This run uses the IHP SG13G2 PDK with a modified .lib file. The gates' delay, capacitance and power values were changed, so the results differ from those of the original IHP SG13G2. The other PDK files (.lef, .gds, wire RC) are unchanged.

--- src/rtl/jk_ctrl_pkg.sv ---
// Shared op-codes, state encoding and field widths for the JK bank controller.
package jk_ctrl_pkg;

  localparam int unsigned OP_W = 3;

  localparam logic [OP_W-1:0] OP_HOLD   = 3'd0;
  localparam logic [OP_W-1:0] OP_SET    = 3'd1;
  localparam logic [OP_W-1:0] OP_CLEAR  = 3'd2;
  localparam logic [OP_W-1:0] OP_TOGGLE = 3'd3;
  localparam logic [OP_W-1:0] OP_UP     = 3'd4;
  localparam logic [OP_W-1:0] OP_DOWN   = 3'd5;

  typedef enum logic [1:0] {
    S_IDLE  = 2'd0,
    S_EXEC  = 2'd1,
    S_COUNT = 2'd2
  } state_e;

  // Count ops carry a step count; everything else is a single-cycle EXEC.
  function automatic logic is_count_op(input logic [OP_W-1:0] op);
    return (op == OP_UP) || (op == OP_DOWN);
  endfunction

endpackage

--- src/rtl/jk_bank_controller_if.sv ---
// Command handshake and bank status bundle between a stimulus source and the controller.
interface jk_bank_controller_if #(
  parameter int unsigned WIDTH = 4,
  parameter int unsigned CNT_W = 8
);
  logic             cmd_valid;
  logic             cmd_ready;
  logic [2:0]       cmd_op;
  logic [WIDTH-1:0] cmd_mask;
  logic [CNT_W-1:0] cmd_steps;
  logic [WIDTH-1:0] q;
  logic [WIDTH-1:0] qbar;
  logic             busy;
  logic             done;

  modport master (
    output cmd_valid, cmd_op, cmd_mask, cmd_steps,
    input  cmd_ready, q, qbar, busy, done
  );

  modport slave (
    input  cmd_valid, cmd_op, cmd_mask, cmd_steps,
    output cmd_ready, q, qbar, busy, done
  );
endinterface

--- src/rtl/jk_cell.sv ---
// Single JK flip-flop: 00 hold, 01 reset, 10 set, 11 toggle; sync active-high reset.
module jk_cell (
  input  logic clk,
  input  logic reset,
  input  logic j,
  input  logic k,
  output logic q,
  output logic qbar
);
  logic q_q;
  logic q_d;
  logic qbar_q;

  always_comb begin
    q_d = q_q;
    unique case ({j, k})
      2'b01:   q_d = 1'b0;
      2'b10:   q_d = 1'b1;
      2'b11:   q_d = ~q_q;
      default: q_d = q_q;
    endcase
  end

  // qbar gets its own flop loaded with the complement so it tracks q edge for edge.
  always_ff @(posedge clk) begin
    if (reset) begin
      q_q    <= 1'b0;
      qbar_q <= 1'b1;
    end else begin
      q_q    <= q_d;
      qbar_q <= ~q_d;
    end
  end

  assign q    = q_q;
  assign qbar = qbar_q;
endmodule

--- src/rtl/jk_bank_controller.sv ---
// Command sequencer for a bank of JK cells: masked set/clear/toggle/hold and N-step up/down counts.
module jk_bank_controller
  import jk_ctrl_pkg::*;
#(
  parameter int unsigned WIDTH = 4,
  parameter int unsigned CNT_W = 8
) (
  input  logic                 clk,
  input  logic                 reset,
  jk_bank_controller_if.slave  bus
);
  state_e           state_q, state_d;
  logic [OP_W-1:0]  op_q, op_d;
  logic [WIDTH-1:0] mask_q, mask_d;
  logic [CNT_W-1:0] remaining_q, remaining_d;
  logic             done_q, done_d;
  logic             busy_q, busy_d;
  logic             ready_q, ready_d;
  logic             accept;
  logic [WIDTH-1:0] j, k, tgl;
  logic [WIDTH-1:0] q_w, qbar_w;

  assign accept = bus.cmd_valid & ready_q;

  // State register and command/status registers.
  always_ff @(posedge clk) begin
    if (reset) begin
      state_q     <= S_IDLE;
      op_q        <= OP_HOLD;
      mask_q      <= '0;
      remaining_q <= '0;
      done_q      <= 1'b0;
      busy_q      <= 1'b0;
      ready_q     <= 1'b0;
    end else begin
      state_q     <= state_d;
      op_q        <= op_d;
      mask_q      <= mask_d;
      remaining_q <= remaining_d;
      done_q      <= done_d;
      busy_q      <= busy_d;
      ready_q     <= ready_d;
    end
  end

  // Next-state logic.
  always_comb begin
    state_d = state_q;
    unique case (state_q)
      S_IDLE: begin
        if (accept) begin
          if (is_count_op(bus.cmd_op) && (bus.cmd_steps != '0)) state_d = S_COUNT;
          else                                                   state_d = S_EXEC;
        end
      end
      S_EXEC:  state_d = S_IDLE;
      S_COUNT: if (remaining_q == CNT_W'(1)) state_d = S_IDLE;
      default: state_d = S_IDLE;
    endcase
  end

  // Command capture, status outputs and J/K decode from registered state only.
  always_comb begin
    op_d        = op_q;
    mask_d      = mask_q;
    remaining_d = remaining_q;
    done_d      = 1'b0;
    j           = '0;
    k           = '0;
    tgl         = '0;

    // Count carry chain: bit i toggles when all lower bits are 1 (up) or 0 (down).
    tgl[0] = 1'b1;
    for (int i = 1; i < int'(WIDTH); i++) begin
      tgl[i] = tgl[i-1] & ((op_q == OP_UP) ? q_w[i-1] : ~q_w[i-1]);
    end

    unique case (state_q)
      S_IDLE: begin
        if (accept) begin
          mask_d      = bus.cmd_mask;
          remaining_d = bus.cmd_steps;
          // Zero-step counts and reserved codes collapse to HOLD.
          if (bus.cmd_op > OP_DOWN || (is_count_op(bus.cmd_op) && bus.cmd_steps == '0))
            op_d = OP_HOLD;
          else
            op_d = bus.cmd_op;
        end
      end
      S_EXEC: begin
        done_d      = 1'b1;
        remaining_d = '0;
        unique case (op_q)
          OP_SET:    j = mask_q;
          OP_CLEAR:  k = mask_q;
          OP_TOGGLE: begin
            j = mask_q;
            k = mask_q;
          end
          default: ;
        endcase
      end
      S_COUNT: begin
        j           = tgl;
        k           = tgl;
        remaining_d = remaining_q - CNT_W'(1);
        done_d      = (remaining_q == CNT_W'(1));
      end
      default: ;
    endcase

    busy_d  = (state_d != S_IDLE);
    ready_d = (state_d == S_IDLE);
  end

  for (genvar g = 0; g < int'(WIDTH); g++) begin : g_cell
    jk_cell u_cell (
      .clk  (clk),
      .reset(reset),
      .j    (j[g]),
      .k    (k[g]),
      .q    (q_w[g]),
      .qbar (qbar_w[g])
    );
  end

  assign bus.q         = q_w;
  assign bus.qbar      = qbar_w;
  assign bus.busy      = busy_q;
  assign bus.done      = done_q;
  assign bus.cmd_ready = ready_q;
endmodule

--- src/flat_wrapper.sv ---
// flat-port wrapper written by rule: the top's interface ports become plain ports
module jk_bank_controller_flat import jk_ctrl_pkg::*;
#(
  parameter int unsigned WIDTH = 4,
  parameter int unsigned CNT_W = 8
)
  (clk, reset, bus_cmd_valid, bus_cmd_op, bus_cmd_mask, bus_cmd_steps, bus_cmd_ready, bus_q, bus_qbar, bus_busy, bus_done);
  jk_bank_controller_if #(.WIDTH(WIDTH), .CNT_W(CNT_W)) bus_i ();
  input  logic clk;
  input  logic reset;
  input wire logic [$bits(bus_i.cmd_valid)-1:0] bus_cmd_valid;
  input wire logic [$bits(bus_i.cmd_op)-1:0] bus_cmd_op;
  input wire logic [$bits(bus_i.cmd_mask)-1:0] bus_cmd_mask;
  input wire logic [$bits(bus_i.cmd_steps)-1:0] bus_cmd_steps;
  output wire logic [$bits(bus_i.cmd_ready)-1:0] bus_cmd_ready;
  output wire logic [$bits(bus_i.q)-1:0] bus_q;
  output wire logic [$bits(bus_i.qbar)-1:0] bus_qbar;
  output wire logic [$bits(bus_i.busy)-1:0] bus_busy;
  output wire logic [$bits(bus_i.done)-1:0] bus_done;
  assign bus_i.cmd_valid = bus_cmd_valid;
  assign bus_i.cmd_op = bus_cmd_op;
  assign bus_i.cmd_mask = bus_cmd_mask;
  assign bus_i.cmd_steps = bus_cmd_steps;
  assign bus_cmd_ready = bus_i.cmd_ready;
  assign bus_q = bus_i.q;
  assign bus_qbar = bus_i.qbar;
  assign bus_busy = bus_i.busy;
  assign bus_done = bus_i.done;
  jk_bank_controller #(.WIDTH(WIDTH), .CNT_W(CNT_W)) u_core (.clk(clk), .reset(reset), .bus(bus_i));
endmodule
--- config.mk ---
export PLATFORM = ihp-sg13g2
export DESIGN_NAME = jk_bank_controller_flat
export DESIGN_NICKNAME = d
export VERILOG_FILES = /design/src/rtl/jk_ctrl_pkg.sv /design/src/rtl/jk_bank_controller_if.sv /design/src/rtl/jk_cell.sv /design/src/rtl/jk_bank_controller.sv /design/src/flat_wrapper.sv
export SDC_FILE = /design/constraint.sdc
export NUM_CORES = 1
export LEC_CHECK = 0
export BUFFER_PORTS_ARGS = -buffer_cell sg13g2_buf_2
export CAP_MARGIN = 20
export CORE_MARGIN = 25
export CORE_UTILIZATION = 56
export CTS_CLUSTER_SIZE = 7
export DETAILED_ROUTE_END_ITERATION = 8
export HOLD_SLACK_MARGIN = 0.03
export LIB_FILES = /design/modified/sg13g2_stdcell_typ_1p20V_25C.lib
export PLACE_DENSITY = 0.85
export SETUP_SLACK_MARGIN = 0.2
export SLEW_MARGIN = 20
export SYNTH_ARGS = -nofsm -noshare
export SYNTH_HDL_FRONTEND = slang
export SYNTH_SLANG_ARGS = --single-unit
--- constraint.sdc ---
create_clock -name clk -period 1.4 [get_ports clk]
set_input_delay 0.28 -clock clk [delete_from_list [all_inputs] [get_ports clk]]
set_output_delay 0.28 -clock clk [all_outputs]
set_load 0.02 [all_outputs]
--- ihp-sg13g2_excerpts/config.mk ---
# From ihp-sg13g2/config.mk (excerpt)
# The design's config.mk overrides what is set with ?=.
export DONT_USE_CELLS += \
sg13g2_lgcp_1 \
sg13g2_sighold \
sg13g2_slgcp_1 \
sg13g2_dfrbp_2
export IO_PLACER_V ?= Metal2
export IO_PLACER_H ?= Metal3
export MIN_ROUTING_LAYER    ?= Metal2
export MAX_ROUTING_LAYER    ?= Metal5
--- ihp-sg13g2_excerpts/tech.lef ---
# From ihp-sg13g2/lef/sg13g2_tech.lef (excerpt)
LAYER Metal2
  TYPE ROUTING ;
  DIRECTION VERTICAL ;
  PITCH 0.48 ;
  WIDTH 0.20 ;
END Metal2
LAYER Metal3
  TYPE ROUTING ;
  DIRECTION HORIZONTAL ;
  PITCH 0.42 ;
  WIDTH 0.20 ;
END Metal3
LAYER Metal4
  TYPE ROUTING ;
  DIRECTION VERTICAL ;
  PITCH 0.48 ;
  WIDTH 0.20 ;
END Metal4
LAYER Metal5
  TYPE ROUTING ;
  DIRECTION HORIZONTAL ;
  PITCH 0.42 ;
  WIDTH 0.20 ;
END Metal5
# From ihp-sg13g2/lef/sg13g2_stdcell.lef (excerpt)
SITE CoreSite
  CLASS CORE ;
  SIZE 0.48 BY 3.78 ;
END CoreSite
--- ihp-sg13g2_excerpts/setRC.tcl ---
# From ihp-sg13g2/setRC.tcl (excerpt)
# Resistance in kohm and capacitance in pF, per um of wire. Final timing uses extracted values instead.
set_layer_rc -layer Metal2 -resistance 2.53519E-03 -capacitance 1.69121E-04
set_layer_rc -layer Metal3 -resistance 1.54329E-03 -capacitance 1.82832E-04
set_layer_rc -layer Metal4 -resistance 6.31424E-04 -capacitance 1.66454E-04
set_layer_rc -layer Metal5 -resistance 6.84051E-04 -capacitance 8.57431E-05
set_wire_rc -signal -resistance 2.07259E-03 -capacitance 1.73072E-04
set_wire_rc -clock -resistance 2.48603E-03 -capacitance 1.44812E-04
--- ihp-sg13g2_excerpts/modified/cells.lib ---
/* Modified .lib (not the original IHP SG13G2 values) */
/* An excerpt, not the whole library; the values are the modified ones that the flow read. It holds,
   for a selection of cell families, the type with the most total area after synthesis of the first
   run. It also covers part of the worst setup path after synthesis of the first run. Some of that
   path's arcs have their delay table, with only the index points near the path's slews and loads.
   The other tables are samples, cut to their first index points. Everything else is left out. */
/* /design/modified/sg13g2_stdcell_typ_1p20V_25C.lib (modified) */
library (sg13g2_stdcell_typ_1p20V_25C) {
  delay_model : table_lookup;
  capacitive_load_unit (1,pf);
  leakage_power_unit : "1pW";
  time_unit : "1ns";
  voltage_unit : "1V";
  nom_voltage : 1.2;
  power_lut_template (POWER_7x7ds1) {
    variable_1 : input_transition_time;
    variable_2 : total_output_net_capacitance;
  }
  lu_table_template (TIMING_DELAY_7x7ds1) {
    variable_1 : input_net_transition;
    variable_2 : total_output_net_capacitance;
  }
  power_lut_template (passive_POWER_7x1ds1) {
    variable_1 : input_transition_time;
  }
  cell (sg13g2_a21oi_1) {
    area : 9.072;
    cell_leakage_power : 165.992;
    pin (Y) {
      direction : "output";
      function : "!((A1*A2)+B1)";
      max_capacitance : 0.3;
      timing () {
        related_pin : "A1";
        timing_sense : negative_unate;
        timing_type : combinational;
        cell_rise (TIMING_DELAY_7x7ds1) {
          index_1 ("0.0186, 0.0966, 0.174");
          index_2 ("0.001, 0.0234");
          values ( \
            "0.0445647, 0.169768", \
            "0.0690154, 0.200604", \
            "0.0823998, 0.226529" \
          );
        }
      }
      internal_power () {
        related_pin : "B1";
        rise_power (POWER_7x7ds1) {
          index_1 ("0.0186, 0.0966");
          index_2 ("0.001, 0.0234");
          values ( \
            "0.00339536, 0.00407281", \
            "0.00330536, 0.00369602" \
          );
        }
      }
    }
    pin (A1) {
      direction : "input";
      capacitance : 0.00295364;
    }
    pin (A2) {
      direction : "input";
      capacitance : 0.0029885;
    }
    pin (B1) {
      direction : "input";
      capacitance : 0.00282072;
    }
  }
  cell (sg13g2_and3_1) {
    area : 12.7008;
    cell_leakage_power : 148.129;
    pin (X) {
      direction : "output";
      function : "(A*B*C)";
      max_capacitance : 0.3;
      timing () {
        related_pin : "C";
        timing_sense : positive_unate;
        timing_type : combinational;
        cell_rise (TIMING_DELAY_7x7ds1) {
          index_1 ("0.0186, 0.0966");
          index_2 ("0.001, 0.0234");
          values ( \
            "0.115322, 0.199723", \
            "0.14784, 0.232972" \
          );
        }
      }
    }
    pin (A) {
      direction : "input";
      capacitance : 0.00339786;
    }
    pin (B) {
      direction : "input";
      capacitance : 0.00336931;
    }
    pin (C) {
      direction : "input";
      capacitance : 0.00338012;
    }
  }
  cell (sg13g2_buf_1) {
    area : 7.2576;
    cell_leakage_power : 184.229;
    pin (X) {
      direction : "output";
      function : "A";
      max_capacitance : 0.3;
      timing () {
        related_pin : "A";
        timing_sense : positive_unate;
        timing_type : combinational;
        cell_rise (TIMING_DELAY_7x7ds1) {
          index_1 ("0.0186, 0.0966, 0.174");
          index_2 ("0.001, 0.0234");
          values ( \
            "0.0616291, 0.142991", \
            "0.102888, 0.185043", \
            "0.128697, 0.211766" \
          );
        }
      }
    }
    pin (A) {
      direction : "input";
      capacitance : 0.00226339;
    }
  }
  cell (sg13g2_dfrbpq_1) {
    area : 48.9888;
    cell_leakage_power : 500.306;
    pin (Q) {
      direction : "output";
      function : "IQ";
      max_capacitance : 0.3;
      timing () {
        related_pin : "CLK";
        timing_sense : non_unate;
        timing_type : rising_edge;
        cell_fall (TIMING_DELAY_7x7ds1) {
          index_1 ("0.0186, 0.0966");
          index_2 ("0.001, 0.0234");
          values ( \
            "0.200571, 0.271853", \
            "0.249462, 0.320909" \
          );
        }
      }
    }
    pin (CLK) {
      direction : "input";
      capacitance : 0.0034344;
      internal_power () {
        rise_power (passive_POWER_7x1ds1) {
          index_1 ("0.0186, 0.0966, 0.174");
          values ( \
            "0.015576, 0.0150313, 0.0150685" \
          );
        }
      }
    }
    pin (D) {
      direction : "input";
      capacitance : 0.00176033;
    }
    pin (RESET_B) {
      direction : "input";
      capacitance : 0.00630746;
    }
    ff (IQ,IQN) {
      clear : "RESET_B'";
      clocked_on : "CLK";
      next_state : "D";
    }
  }
  cell (sg13g2_inv_1) {
    area : 5.4432;
    cell_leakage_power : 76.8639;
    pin (Y) {
      direction : "output";
      function : "!(A)";
      max_capacitance : 0.3;
      timing () {
        related_pin : "A";
        timing_sense : negative_unate;
        timing_type : combinational;
        cell_rise (TIMING_DELAY_7x7ds1) {
          index_1 ("0.0186, 0.0966, 0.174");
          index_2 ("0.001, 0.0234, 0.039");
          values ( \
            "0.013984, 0.0577299, 0.0871332", \
            "0.0270867, 0.0866177, 0.117193", \
            "0.0336323, 0.1095, 0.143641" \
          );
        }
      }
    }
    pin (A) {
      direction : "input";
      capacitance : 0.00341227;
    }
  }
  cell (sg13g2_mux2_1) {
    area : 18.144;
    cell_leakage_power : 226.632;
    pin (X) {
      direction : "output";
      function : "(!S*A0)+(S*A1)";
      max_capacitance : 0.3;
      timing () {
        related_pin : "A0";
        timing_sense : positive_unate;
        timing_type : combinational;
        cell_rise (TIMING_DELAY_7x7ds1) {
          index_1 ("0.0186, 0.0966, 0.174");
          index_2 ("0.001, 0.0234");
          values ( \
            "0.0614324, 0.116346", \
            "0.0890472, 0.144219", \
            "0.107839, 0.163705" \
          );
        }
      }
    }
    pin (A0) {
      direction : "input";
      capacitance : 0.00400399;
    }
    pin (A1) {
      direction : "input";
      capacitance : 0.00415384;
    }
    pin (S) {
      direction : "input";
      capacitance : 0.00727245;
    }
  }
  cell (sg13g2_nand2_1) {
    area : 7.2576;
    cell_leakage_power : 128.368;
    pin (Y) {
      direction : "output";
      function : "!(A*B)";
      max_capacitance : 0.3;
      internal_power () {
        related_pin : "B";
        rise_power (POWER_7x7ds1) {
          index_1 ("0.0186, 0.0966");
          index_2 ("0.001, 0.0234");
          values ( \
            "0.00191815, 0.00206323", \
            "0.00176814, 0.00192937" \
          );
        }
      }
    }
    pin (A) {
      direction : "input";
      capacitance : 0.0041846;
    }
    pin (B) {
      direction : "input";
      capacitance : 0.00431827;
    }
  }
  cell (sg13g2_nand2b_2) {
    area : 14.5152;
    pin (Y) {
      direction : "output";
      function : "!(!A_N*B)";
      max_capacitance : 0.6;
      timing () {
        related_pin : "A_N";
        timing_sense : positive_unate;
        timing_type : combinational;
        cell_rise (TIMING_DELAY_7x7ds1) {
          index_1 ("0.0186, 0.0966, 0.174");
          index_2 ("0.001, 0.0468");
          values ( \
            "0.0658634, 0.132143", \
            "0.104095, 0.170984", \
            "0.129924, 0.197911" \
          );
        }
      }
    }
    pin (A_N) {
      direction : "input";
      capacitance : 0.00318954;
    }
    pin (B) {
      direction : "input";
      capacitance : 0.00814271;
    }
  }
  cell (sg13g2_nor3_1) {
    area : 9.072;
    cell_leakage_power : 142.626;
    pin (Y) {
      direction : "output";
      function : "!(A+B+C)";
      max_capacitance : 0.3;
    }
    pin (A) {
      direction : "input";
      capacitance : 0.00445625;
    }
    pin (B) {
      direction : "input";
      capacitance : 0.00447294;
    }
    pin (C) {
      direction : "input";
      capacitance : 0.00429016;
    }
  }
  cell (sg13g2_nor4_2) {
    area : 21.7728;
    pin (Y) {
      direction : "output";
      function : "!(A+B+C+D)";
      max_capacitance : 0.6;
      timing () {
        related_pin : "C";
        timing_sense : negative_unate;
        timing_type : combinational;
        cell_rise (TIMING_DELAY_7x7ds1) {
          index_1 ("0.0966, 0.174, 0.3294");
          index_2 ("0.001, 0.0468");
          values ( \
            "0.122075, 0.416187", \
            "0.138945, 0.441932", \
            "0.163141, 0.494099" \
          );
        }
      }
    }
    pin (A) {
      direction : "input";
      capacitance : 0.00852314;
    }
    pin (B) {
      direction : "input";
      capacitance : 0.0084614;
    }
    pin (C) {
      direction : "input";
      capacitance : 0.00839465;
    }
    pin (D) {
      direction : "input";
      capacitance : 0.00819028;
    }
  }
  cell (sg13g2_o21ai_1) {
    area : 9.072;
    cell_leakage_power : 97.5128;
    pin (Y) {
      direction : "output";
      function : "!((A1+A2)*B1)";
      max_capacitance : 0.3;
      timing () {
        related_pin : "A1";
        timing_sense : negative_unate;
        timing_type : combinational;
        cell_rise (TIMING_DELAY_7x7ds1) {
          index_1 ("0.0186, 0.0966");
          index_2 ("0.001, 0.0234");
          values ( \
            "0.0621626, 0.207973", \
            "0.0886739, 0.23811" \
          );
        }
      }
    }
    pin (A1) {
      direction : "input";
      capacitance : 0.0032704;
    }
    pin (A2) {
      direction : "input";
      capacitance : 0.00324038;
    }
    pin (B1) {
      direction : "input";
      capacitance : 0.00311334;
    }
  }
  cell (sg13g2_or3_1) {
    area : 12.7008;
    cell_leakage_power : 132.896;
    pin (X) {
      direction : "output";
      function : "(A+B+C)";
      max_capacitance : 0.3;
    }
    pin (A) {
      direction : "input";
      capacitance : 0.00298336;
    }
    pin (B) {
      direction : "input";
      capacitance : 0.00290677;
    }
    pin (C) {
      direction : "input";
      capacitance : 0.00276354;
    }
  }
  cell (sg13g2_or4_1) {
    area : 14.5152;
    pin (X) {
      direction : "output";
      function : "(A+B+C+D)";
      max_capacitance : 0.3;
      timing () {
        related_pin : "A";
        timing_sense : positive_unate;
        timing_type : combinational;
        cell_fall (TIMING_DELAY_7x7ds1) {
          index_1 ("0.0186, 0.0966, 0.174");
          index_2 ("0.001, 0.0234");
          values ( \
            "0.177009, 0.259627", \
            "0.201884, 0.284483", \
            "0.219829, 0.303022" \
          );
        }
      }
    }
    pin (A) {
      direction : "input";
      capacitance : 0.00297603;
    }
    pin (B) {
      direction : "input";
      capacitance : 0.00287172;
    }
    pin (C) {
      direction : "input";
      capacitance : 0.00283405;
    }
    pin (D) {
      direction : "input";
      capacitance : 0.00273963;
    }
  }
  cell (sg13g2_tiehi) {
    area : 7.2576;
    cell_leakage_power : 91.7444;
    pin (L_HI) {
      direction : "output";
      function : "1";
    }
  }
  cell (sg13g2_xnor2_1) {
    area : 14.5152;
    cell_leakage_power : 278.517;
    pin (Y) {
      direction : "output";
      function : "!(A^B)";
      max_capacitance : 0.3;
      timing () {
        related_pin : "A";
        timing_sense : non_unate;
        timing_type : combinational;
        cell_rise (TIMING_DELAY_7x7ds1) {
          index_1 ("0.0186, 0.0966, 0.174");
          index_2 ("0.001, 0.0234");
          values ( \
            "0.0543961, 0.186415", \
            "0.0819378, 0.218583", \
            "0.0990472, 0.246367" \
          );
        }
      }
    }
    pin (A) {
      direction : "input";
      capacitance : 0.00567801;
    }
    pin (B) {
      direction : "input";
      capacitance : 0.00513919;
    }
  }
}
The following results are with the modified .lib, not the original.
Word level (Yosys, flattened, before mapping)
Index checks and enable logic that the tools add are counted.

Magnitude comparators: 1. Div/mod/pow operators: 0. Reduce and logical (&&, ||, !) cells: 14. Bitwise logic cells: 11. Multiply operators: 0. Shift-type cells: 0. Equal/unequal tests: 22. Mux-type cells: 19. $add $sub $neg: 1.

Operators by type and width (count): 8-bit one-hot mux with 3 select lines (1); 2-bit equality test (second input constant) (9); 4-bit one-hot mux with 2 select lines (2); 1-bit one-hot mux with 3 select lines (4); 2-bit by 1-bit equality test with 1-bit output (second input constant) (5); 3-bit equality test (second input constant) (3); 8-bit by 1-bit equality test with 1-bit output (second input constant) (1); 8-bit logical NOT (1); 4-bit two-way mux (2); 8-bit two-way mux (1); 1-bit inverter (8); 8-bit nonzero test (1); 8-bit by 1-bit subtractor with 8-bit output (second input constant) (1); 3-bit by 2-bit equality test with 1-bit output (second input constant) (2); 2-bit two-way mux (3); 2-bit logical NOT (2); 2-bit one-hot mux with 2 select lines (1); 2-bit AND reduction (2); 2-bit OR reduction (2); 1-bit bitwise AND (3); 3-bit by 1-bit equality test with 1-bit output (second input constant) (1); 3-bit > comparator (second input constant) (1); 1-bit two-way mux (3); 3-bit two-way mux (1); 6 further kinds (8).

Memory bits (writable): 0. Memories kept: 0. Memory bits (read-only): 0. Logic and storage cells: 83. Bits in latches: 0. Flip-flop bits (word level): 28.

Depth between registers and ports, before layout
Gate-level depths: netlist of the first run.

Depth after elaboration: 8. Gate-level depth with buffers: 7. Depth with buffers taken out: 5.

Cells and area by module
A second synthesis of the first run with hierarchy kept.

Cells, all modules: 183. Area total of the unflattened synthesis: 2870.2 µm².

By module, submodules not included: jk_bank_controller (cells each 155, area each 2289.6 µm², times used 1); jk_cell (cells each 7, area each 145.2 µm², times used 4).

Least setup slack after synthesis of the first run
Ideal clock, no wire load.

Path type: register to register. Start point: reg u_core.remaining_q[3]. End point: reg u_core.ready_q (netlist: u_core.bus.cmd_ready). Required time: 1245 ps. Cell stages (with the launch flop): 5. Path slack: 297 ps. Arrival time: 948 ps. Path buffers: 0. Cell sequence: dfrbpq_1 > or4_1 > nor4_2 > nand2b_2 > and3_1.

Cells in the longest elaborated chain, start to end: 4.

RTL lines: start: declaration (RTL line jk_bank_controller.sv:15) `logic [CNT_W-1:0] remaining_q, remaining_d;`; start signal: assignment (RTL line jk_bank_controller.sv:39) `remaining_q <= remaining_d;`; 8-bit by 1-bit equality test with 1-bit output (RTL line jk_bank_controller.sv:57) `S_COUNT: if (remaining_q == CNT_W'(1)) state_d = S_IDLE;`; 2-bit two-way mux (RTL line jk_bank_controller.sv:57); 2-bit one-hot mux with 2 select lines (RTL line jk_bank_controller.sv:49) `unique case (state_q)`; 2-bit logical NOT (RTL line jk_bank_controller.sv:113) `ready_d = (state_d == S_IDLE);`; end signal: assignment (RTL line jk_bank_controller.sv:42) `ready_q <= ready_d;`; end: declaration (RTL line jk_bank_controller.sv:18) `logic ready_q, ready_d;`.

No other way between the ends. A chain may end at the register's enable or synchronous reset.

Worst setup path after layout of the first run
Start point: reg u_core.remaining_q[2]. End point: reg u_core.remaining_q[4].

Cells in the longest elaborated chain, start to end: 2.

RTL lines: 8-bit by 1-bit subtractor with 8-bit output (RTL line jk_bank_controller.sv:106) `remaining_d = remaining_q - CNT_W'(1);`; 8-bit one-hot mux with 3 select lines (RTL line jk_bank_controller.sv:78) `unique case (state_q)`.

No other way between the ends.

Cells and area after synthesis of the first run, for the excerpt's cell types
Cells by type: dfrbpq_1 (count 28, area 1371.7 µm²); a21oi_1 (count 23, area 208.7 µm²); nand2_1 (count 20, area 145.2 µm²); o21ai_1 (count 13, area 117.9 µm²); buf_1 (count 12, area 87.1 µm²); mux2_1 (count 3, area 54.4 µm²); nor3_1 (count 6, area 54.4 µm²); or3_1 (count 4, area 50.8 µm²); nand2b_2 (count 3, area 43.5 µm²); and3_1 (count 3, area 38.1 µm²); inv_1 (count 4, area 21.8 µm²); nor4_2 (count 1, area 21.8 µm²); or4_1 (count 1, area 14.5 µm²); xnor2_1 (count 1, area 14.5 µm²); tiehi (count 1, area 7.3 µm²); other types (19) (count 53, area 598.6 µm²); total (count 176, area 2850.3 µm²).

Slew, load and delay along the worst setup path after synthesis of the first run
Ideal clock, no wire load.

Path type: register to register. Launch clock arrival: 0.0000 ns.

Arcs: dfrbpq_1 (timing arc CLK->Q, edges rise->fall, input slew 0.0000 ns, load 0.0191 pF, cell delay 0.2464 ns); or4_1 (timing arc A->X, edges fall->fall, input slew 0.0862 ns, load 0.0224 pF, cell delay 0.2776 ns); nor4_2 (timing arc C->Y, edges fall->rise, input slew 0.0988 ns, load 0.0077 pF, cell delay 0.1658 ns); nand2b_2 (timing arc A_N->Y, edges rise->rise, input slew 0.1400 ns, load 0.0095 pF, cell delay 0.1311 ns); and3_1 (timing arc C->X, edges rise->rise, input slew 0.0401 ns, load 0.0018 pF, cell delay 0.1271 ns).

Arrival time: 0.9480 ns. Required time: 1.2446 ns. Path slack: 0.2966 ns.

The following results are with the modified .lib, not the original.
==> results of run 1 <==
[logic make-up after synthesis]
logic type,after synthesis,synth area share [%]
AND/OR/NAND/NOR,73,25.3
AO/OA/AOI/OAI,50,17.6
multiplexers,3,1.91
buffers and inverters,20,6.30
other,1,0.255
XOR/XNOR,1,0.509
flip-flops,28,48.1
[path summary, 6_finish.rpt]
check	startpoint	end	slack [ns]
min reg2reg	u_core.remaining_q[7]	u_core.remaining_q[7]	0.41
min	bus_cmd_mask[1]	u_core.mask_q[1]	0.22
max	u_core.remaining_q[2]	u_core.remaining_q[4]	0.21
max reg2reg	u_core.remaining_q[2]	u_core.remaining_q[4]	0.21
[layout make-up]
class | instances | area [µm²]
multi-input cells | 127 | 1320
inverters | 4 | 21.8
fillers | 228 | 1270
repair buffers | 60 | 513
flip-flops and latches | 28 | 1390
clock buffers | 5 | 72.6
tie cells | 28 | 203
[sequential cells by signal (all words and copies together), names as in the netlist]
signal / count
u_core.state_q: 2
u_core.remaining_q: 8
u_core.mask_q: 4
u_core.op_q: 3
u_core.bus.busy: 1
u_core.bus.done: 1
u_core.bus.cmd_ready: 1
u_core.g_cell.u_cell.q: 4
u_core.g_cell.u_cell.qbar: 4
[where the power goes]
| group | switching (µW) | internal (µW) | total (µW) |
|---|---|---|---|
| Clock | 179 | 126 | 305 |
| Combinational | 141 | 109 | 250 |
| Sequential | 26.8 | 1570 | 1600 |
[critical path, stage by stage, from the launching register on]
cell	delay (ns)
dfrbpq_2	0.28
buf_1	0.11
buf_1	0.11
nor3_2	0.15
nor2b_1	0.16
o21ai_1	0.06
a22oi_1	0.11
nor2_1	0.06
[metrics by stage]
stage / hold slack, ns / total power (µW)
floorplan: 0.343 / 1770
global placement: 0.372 / 1820
detailed placement: 0.379 / 1830
CTS: 0.216 / 2120
global route: 0.210 / 2220
finish: 0.222 / 2150
[synth_stat cells]
cell type,number,area [µm²]
or2_1,3,27.2
nor2_2,2,21.8
inv_1,4,21.8
and2_1,4,36.3
or4_1,1,14.5
nor3_2,2,32.7
a21oi_1,23,209
o21ai_1,13,118
nor2_1,6,43.5
buf_8,2,47.2
nor2b_1,1,9.07
nand2_1,20,145
dfrbpq_1,28,1370
and3_1,3,38.1
xnor2_1,1,14.5
nor4_2,1,21.8
and4_1,2,29.0
nand2b_2,3,43.5
buf_2,1,9.07
a21oi_2,1,14.5
nand3b_1,1,12.7
nor3_1,6,54.4
tiehi,1,7.26
nand2b_1,2,18.1
nor4_1,3,32.7
nor2b_2,2,25.4
or3_1,4,50.8
a22oi_1,4,43.4
a221oi_1,2,29.0
buf_1,12,87.1
buf_4,1,14.5
mux2_1,3,54.4
a21o_1,7,88.9
nand3_1,7,63.5
[layer usage]
metal   track usage (%)  share of wire (%)  vias to the layer above
Metal1                -                  -                      764
Metal2             14.8                 55                      662
Metal3             7.63                 38                       80
Metal4                0                7.0                        0
Metal5                0                  0                        -
[repair_timing]
action / CTS / global route
endpoints found under the setup margin: 22 / 24
gates resized for setup: 3 / 19
setup buffers: 6 / 17
pin swaps: 2 / 7
==> flow_summary.toml, run 1 <==
[critical_path]
crit_fanout = 4
cp-end-kind = "flop"
worst-setup-path-type = "flop to flop"
start_kind = "flop"
worstPathRequired_ns = 1.50
critical_path_arrival_ns = 1.30
reg2reg_depth = 7

[floorplanning]
die_height_um = 121
start_util_pct = 59.4
core_um2 = 4800
dieWidth_um = 121
boundaryPins = 29
rows = 18
dieArea_um2 = 14700
well_tap_count = 0

[placement]
place_area_um2 = 3210
dp_slack_ns = 0.0621
gp_congestion = 0.513
place_hpwl_mm = 4.35
io_buffer_count = 28
dp.cells = 224

[timing]
fin_setup_tns_ns = 0
slew_headroom_pct = 90.6
hold_viol_final = 0
period_share_pct = 85.2
fin_crit_ns = 1.19
rsz0062_at_grt = "true"
drv_slew = 0
setup_viol = 0
layout_setup_ws_ns = 0.208
fin_skew_ns = 0.00352
timing.fmax_mhz = 839
drv_fanout = 0
worstMarginPinSlew_ns = 0.237

[grt]
grt_pass1_vias = 1349
antenna_found_initial = 0
grt_pass1_wl_mm = 8.63
gr-usage-all-layers_pct = 5.40
grt_remaining_overflow = 0
grt_max_degree = 9

[pwr]
leakagePower_uw = 0.145
p_per_area_nw_per_um2 = 611
ir_drop_v = 0.00589

[flow_run]
drv_cap = 0

[cells_and_area]
final_cell_mix = "30 x buf_2, 28 x buf_1, 28 x tiehi"
fin_nets = 272
diodes = 0
syn2layout_area_growth_pct = 23.7
final_cells = 252
final_common_cell = "buf_2"
stdcell_area_um2 = 3530
final_util_pct = 73.5
drive_gt1_share_pct = 25.8

[drt]
metal2Wirelength_mm = 3.32
first_pass_iters = 4
antenna_left = 0
wl_mm = 6.07
dr_wl_metal3_mm = 2.32
drt-wirelength-per-cell_um = 24.1
drt_iter0_drc = 157
metal4_length_um = 426
vias = 1506
drc_errors = 0
vias_per_cell = 5.98

[clock_network]
path_clk_slew_ns = 0.06
cts_max_level = 2
root_buffer = "buf_4"
clock_latency_ns = 0.25
clock_sinks = 28
numCtsBuffers = 5
cts-hold-fix-buffers = 0
clk_path_buf_depth = 2
cts_tree = "done"

[logic_synthesis]
ys_seq_area_share_pct = 48.1
synth_area_per_cell_um2 = 16.2
ys_warn_count = 1
synth_area_um2 = 2850
yosysUniqueCellTypes = 34
synthCells = 176
ys_ff_latch = 28

[hold_path]
hold_class = "input port to flop"
hold_depth = 3

[status]
outcome = "finished clean"
No activity file was read; power rests on OpenSTA's default activity.
==> run 2: changes to the inputs <==
Clock period 1.4 ns to 1.2 ns, I/O delays scaled along.
The following results are with the modified .lib, not the original.
==> run 2 against run 1 <==
  * The run now ends with negative setup slack unresolved
  * Sequential share of layout area is 4.6 points lower
  * Register-to-register slack lost 0.24 ns
  * Critical path depth shrank 1
  * Core utilization is 9.7 points higher
  * Critical endpoint is now u_core.g_cell[3].u_cell.q
==> flow_summary.toml, run 2 (synthesis results as in run 1) <==
[timing]
layout_setup_ws_ns = -0.0279
timing.fmax_mhz = 814
period_share_pct = 102
drv_slew = 0
setup_viol = 1
fin_skew_ns = 0.00475
hold_slack_ns = 0.173
fin_crit_ns = 1.23
slew_headroom_pct = 88.9
drv_fanout = 0
rsz0062_at_grt = "true"
hold_viol_final = 0
worstMarginPinSlew_ns = 0.278

[clock_network]
cts_max_level = 2
cts_tree = "done"
cts-hold-fix-buffers = 0
clk_path_buf_depth = 2
clock_latency_ns = 0.27
clock_sinks = 28
root_buffer = "buf_4"
numCtsBuffers = 5
path_clk_slew_ns = 0.07

[hold_path]
hold_class = "input port to flop"

[drt]
first_pass_iters = 4
drt_iter0_drc = 224
antenna_left = 0
dr_wl_metal3_mm = 3.00
drt-wirelength-per-cell_um = 29.1
wl_mm = 7.82
drc_errors = 0
vias = 1729
metal2Wirelength_mm = 3.78
vias_per_cell = 6.43
metal4_length_um = 978

[critical_path]
cp-end-kind = "flop"
cp_top_family = "simple AND/OR/NAND/NOR gates"
cpMostUsedCell = "nand2_1"
worstPathRequired_ns = 1.32
critPathMaxStageDelay_ns = 0.30
cp_slowest_cell = "dfrbpq_2"
crit_fanout = 6
worst-setup-path-type = "flop to flop"
path_buf_inv = 1
critical_path_arrival_ns = 1.35
crit_chain = "nand2b_2 -> nor3_2 -> buf_1 -> nand2_1 -> nand2_1 -> a21o_1"
start_kind = "flop"

[cells_and_area]
fin_nets = 287
final_cell_mix = "32 x buf_1, 32 x buf_2, 28 x tiehi"
largest_reg_flops = 8
fillers = 166
syn2layout_area_growth_pct = 40.1
diodes = 0
drive_gt1_share_pct = 37.5
top_register = "u_core.remaining_q"
final_cells = 269

[grt]
grt_remaining_overflow = 0
gr-usage-all-layers_pct = 6.58
grt_pass1_wl_mm = 10.5
grt_max_degree = 9
antenna_found_initial = 0
grt_pass1_vias = 1633

[pwr]
leakagePower_uw = 0.124
intPower_uw = 2160
seqPwrFrac_pct = 70.5
clock_power_share_pct = 15.3
p_sw_share_pct = 18.1
netSwitchingPower_uw = 480
p_per_area_nw_per_um2 = 662
pwr-share-comb_pct = 14.2
ir_drop_v = 0.00679

[floorplanning]
die_height_um = 121
boundaryPins = 29
rows = 18
start_util_pct = 59.4
well_tap_count = 0
core_um2 = 4800
dieArea_um2 = 14700
dieWidth_um = 121

[flow_run]
drv_cap = 0

[status]
violations = "negative setup slack"
outcome = "complete, but fails checks"

[placement]
gp_congestion = 0.512
io_buffer_count = 28
place_hpwl_mm = 4.67
dp.cells = 232
run 2: changes by cell type in the layout (fill, tap and decap cells not counted), sizes merged:
cell | before | now
buf | 65 | 82
run 2: worst reg2reg max path, stage delays in order, from the launching register on:
cell and delay (ns):
dfrbpq_2 0.30, nand2b_2 0.16, nor3_2 0.20, buf_1 0.16
nand2_1 0.08, nand2_1 0.08, a21o_1 0.11
run 2: per-stage QoR:
stage          instance area [µm²]  setup slack (ns)  setup TNS [ns]  total power (µW)  utilization (%)
2_1_floorplan                 3100             0.140               0              2080                -
3_3_place_gp                  3370            0.0469               0              2150             70.2
3_5_place_dp                  3370           -0.0183         -0.0692              2160             70.2
4_1_cts                       3740            0.0761               0              2570             77.9
5_1_grt                       3990           -0.0913          -0.322              2690             83.2
6_report                      3990           -0.0279         -0.0279              2640             83.2
run 2: path summary, 6_finish.rpt:
kind,startpoint,to,slack [ns],cells after the start
max reg2reg,u_core.state_q[1],u_core.g_cell[3].u_cell.q,-0.03,6
max,u_core.state_q[1],u_core.g_cell[3].u_cell.q,-0.03,6
min reg2reg,u_core.remaining_q[5],u_core.remaining_q[5],0.41,2
min,bus_cmd_mask[2],u_core.mask_q[2],0.17,3
run 2: final cells by class:
type	instances	area (µm²)	share of cell area, %
multi-input combinational	127	1440	36.1
sequential	28	1390	34.8
timing repair buffer	75	849	21.3
tie	28	203	5.09
clock buffer	7	87.1	2.18
inverter	4	21.8	0.545
run 2: power groups by stage:
| stage | clock network [µW] | registers [µW] | logic, µW |
|---|---|---|---|
| after global placement | 0 | 1890 | 256 |
| after floorplan | 0 | 1890 | 193 |
| final | 404 | 1860 | 376 |
| after detailed placement | 0 | 1890 | 270 |
| after global routing | 430 | 1860 | 400 |
| after CTS | 389 | 1860 | 316 |
run 2: metal layers:
metal | vias to the layer above | track usage [%] | part of all wire, %
Metal5 | - | 0 | 0.72
Metal2 | 795 | 17.4 | 48
Metal4 | 8 | 1.24 | 13
Metal1 | 792 | - | -
Metal3 | 134 | 8.86 | 38
run 2: repair_timing:
action | CTS | global route
endpoints found under the hold margin | 0 | 0
resized for setup | 26 | 22
setup buffers | 21 | 9
endpoints found under the setup margin | 29 | 31
cloned | 0 | 0
pin swaps | 13 | 8
==> run 3: changes to the inputs <==
Settings changed: ABC_AREA set to 1.
The following results are with the modified .lib, not the original.
==> run 3 against run 2 <==
  * The flow still finishes with violations (negative setup slack)
  * Clock skew barely moved
  * Via count rose by 1.1%
  * Critical endpoint is now u_core.g_cell[3].u_cell.qbar
  * Largest cell class is now flip-flops and latches
  * Core utilization fell by 4.1 points
==> flow_summary.toml, run 3 <==
[critical_path]
crit_cells = 8
critical_path_arrival_ns = 1.37
cp_top_family = "simple AND/OR/NAND/NOR gates"
crit_chain = "nor2_2 -> nand3_1 -> a21oi_2 -> nand3_1 -> buf_2 -> a21oi_2 -> inv_1 -> nand2_1"
reg2reg_depth = 8
r2r-start = "u_core.op_q[1]"
critPathMaxStageDelay_ns = 0.28
worstPathRequired_ns = 1.30
timing.rr.end = "u_core.g_cell[3].u_cell.qbar"
cp-end-kind = "flop"
cp_slowest_cell = "dfrbpq_2"
ff2ff_setup_slack_ns = -0.07
startpoint = "u_core.op_q[1]"
crit_fanout = 2
path_buf_inv = 2
worst-setup-path-type = "flop to flop"
start_kind = "flop"

[logic_synthesis]
synthCells = 198
synthTopCellsByArea = "dfrbpq_1 49%, o21ai_1 8.1%, a21oi_1 7.4%, nand2_1 6.5%, inv_1 5.2%"
ys_warn_count = 1
netlist.area_leader.share_pct = 49.0
synth_largest_area_cell = "dfrbpq_1"
synthTopCellsByCount = "28 x dfrbpq_1, 27 x inv_1, 25 x nand2_1, 25 x o21ai_1, 23 x a21oi_1"
ys.flop_type = "dfrbpq_1"
yosysUniqueCellTypes = 25
synth_most_common_cell = "dfrbpq_1"
ys_ff_latch = 28
synth_area_per_cell_um2 = 14.1
ys_seq_area_share_pct = 49.0
synth_area_um2 = 2800

[timing]
period_share_pct = 106
drv_slew = 0
fin_setup_tns_ns = -0.346
timing.fmax_mhz = 790
drv_fanout = 0
rsz0062_at_grt = "true"
worstMarginPinSlew_ns = 0.229
fin_crit_ns = 1.27
slew_headroom_pct = 90.9
fin_skew_ns = 0.00464
hold_slack_ns = 0.158
layout_setup_ws_ns = -0.0662
hold_viol_final = 0
setup_viol = 8

[placement]
gp_congestion = 0.487
io_buffer_count = 28
place_hpwl_mm = 3.95
dp_slack_ns = 0.0119

[drt]
vias_per_cell = 5.95
vias = 1748
drt-wirelength-per-cell_um = 23.3
antenna_left = 0
drc_errors = 0
wl_mm = 6.86
drt_iter0_drc = 201
first_pass_iters = 4

[cells_and_area]
diodes = 0
final_common_cell = "buf_2"
syn2layout_area_growth_pct = 34.5
top_register = "u_core.remaining_q"
largest_reg_flops = 8
fillers = 183
drive_gt1_share_pct = 31.6
final_cell_mix = "37 x buf_2, 35 x buf_1, 28 x tiehi"
fin_nets = 311

[pwr]
p_sw_share_pct = 18.4
leakagePower_uw = 0.131
intPower_uw = 2190
p_per_area_nw_per_um2 = 711
ir_drop_v = 0.00880
netSwitchingPower_uw = 492
seqPwrFrac_pct = 70.8
pwr-share-comb_pct = 14.3
clock_power_share_pct = 14.9

[clock_network]
numCtsBuffers = 5
root_buffer = "buf_4"
clk_path_buf_depth = 2
cts_max_level = 2
cts-hold-fix-buffers = 0
clock_sinks = 28
clock_latency_ns = 0.25
cts_tree = "done"
path_clk_slew_ns = 0.07

[hold_path]
min_from = "bus_cmd_mask[2]"
hold_class = "input port to flop"
min_to = "u_core.mask_q[2]"
hold_depth = 3

[floorplanning]
rows = 18
dieWidth_um = 121
well_tap_count = 0
start_util_pct = 58.8
boundaryPins = 29
die_height_um = 121
dieArea_um2 = 14600
core_um2 = 4770

[grt]
grt_max_degree = 9
grt_pass1_vias = 1457
grt_pass1_wl_mm = 8.84
antenna_found_initial = 0
gr-usage-all-layers_pct = 5.37
grt_remaining_overflow = 0

[flow_run]
drv_cap = 0

[status]
violations = "negative setup slack"
outcome = "complete, but fails checks"
[run 3: metal layers]
layer	wire length [µm]	global-route usage (%)
Metal4	636	0
Metal3	2800	8.04
Metal2	3430	14.2
Metal5	0	0
[run 3: cells by family (layout without fill, tap and decap cells)]
kind of cell / count (synthesis) / count (layout) / share of synthesized area [%]
other: 1 / 28 / 0.259
XOR/XNOR: 2 / 2 / 1.04
AO/OA/AOI/OAI: 54 / 54 / 18.3
flip-flops: 28 / 28 / 49.0
buffers and inverters: 43 / 112 / 10.8
AND/OR/NAND/NOR: 70 / 70 / 20.7
[run 3: worst max-delay path by stage]
stage | endpoint
floorplan | u_core.g_cell[3].u_cell.q
global placement | u_core.remaining_q[3]
detailed placement | u_core.remaining_q[3]
CTS | u_core.remaining_q[7]
global route | u_core.g_cell[2].u_cell.q
finish | u_core.g_cell[3].u_cell.qbar
[run 3: timing repair]
item	CTS	global route
setup endpoints to repair	25	29
gates resized for setup	20	20
setup buffers	18	20
pin swaps	11	22
endpoints found under the hold margin	0	0
[run 3: final cells by class]
| type | instances | area [µm²] | share of cell area (%) |
|---|---|---|---|
| clock buffer | 8 | 94.3 | 2.50 |
| inverter | 31 | 189 | 5.01 |
| multi-input combinational | 126 | 1230 | 32.6 |
| sequential | 28 | 1390 | 36.9 |
| tie | 28 | 203 | 5.39 |
| timing repair buffer | 73 | 662 | 17.6 |
[run 3: worst reg2reg max path, delay by kind of cell, from the launching register on]
kind,cells,stage delay [ns]
compound gates,2,0.21
buf+inv,2,0.19
flops,1,0.28
simple gates,4,0.45
[run 3: stage by stage]
| stage | area, µm² | util, % | std cells | power, µW |
|---|---|---|---|---|
| after floorplan | 3010 | - | 225 | 2110 |
| after global placement | 3220 | 67.5 | 248 | 2180 |
| after detailed placement | 3220 | 67.5 | 248 | 2180 |
| after CTS | 3530 | 74.1 | 274 | 2590 |
| after global routing | 3770 | 79.0 | 294 | 2740 |
| final | 3770 | 79.0 | 294 | 2680 |
[run 3: power by group through the flow]
stage | combinational (µW) | clock, µW | sequential, µW
3_5_place_dp | 262 | 0 | 1920
5_1_grt | 413 | 433 | 1900
6_report | 383 | 399 | 1900
2_1_floorplan | 195 | 0 | 1920
4_1_cts | 301 | 398 | 1890
3_3_place_gp | 255 | 0 | 1920
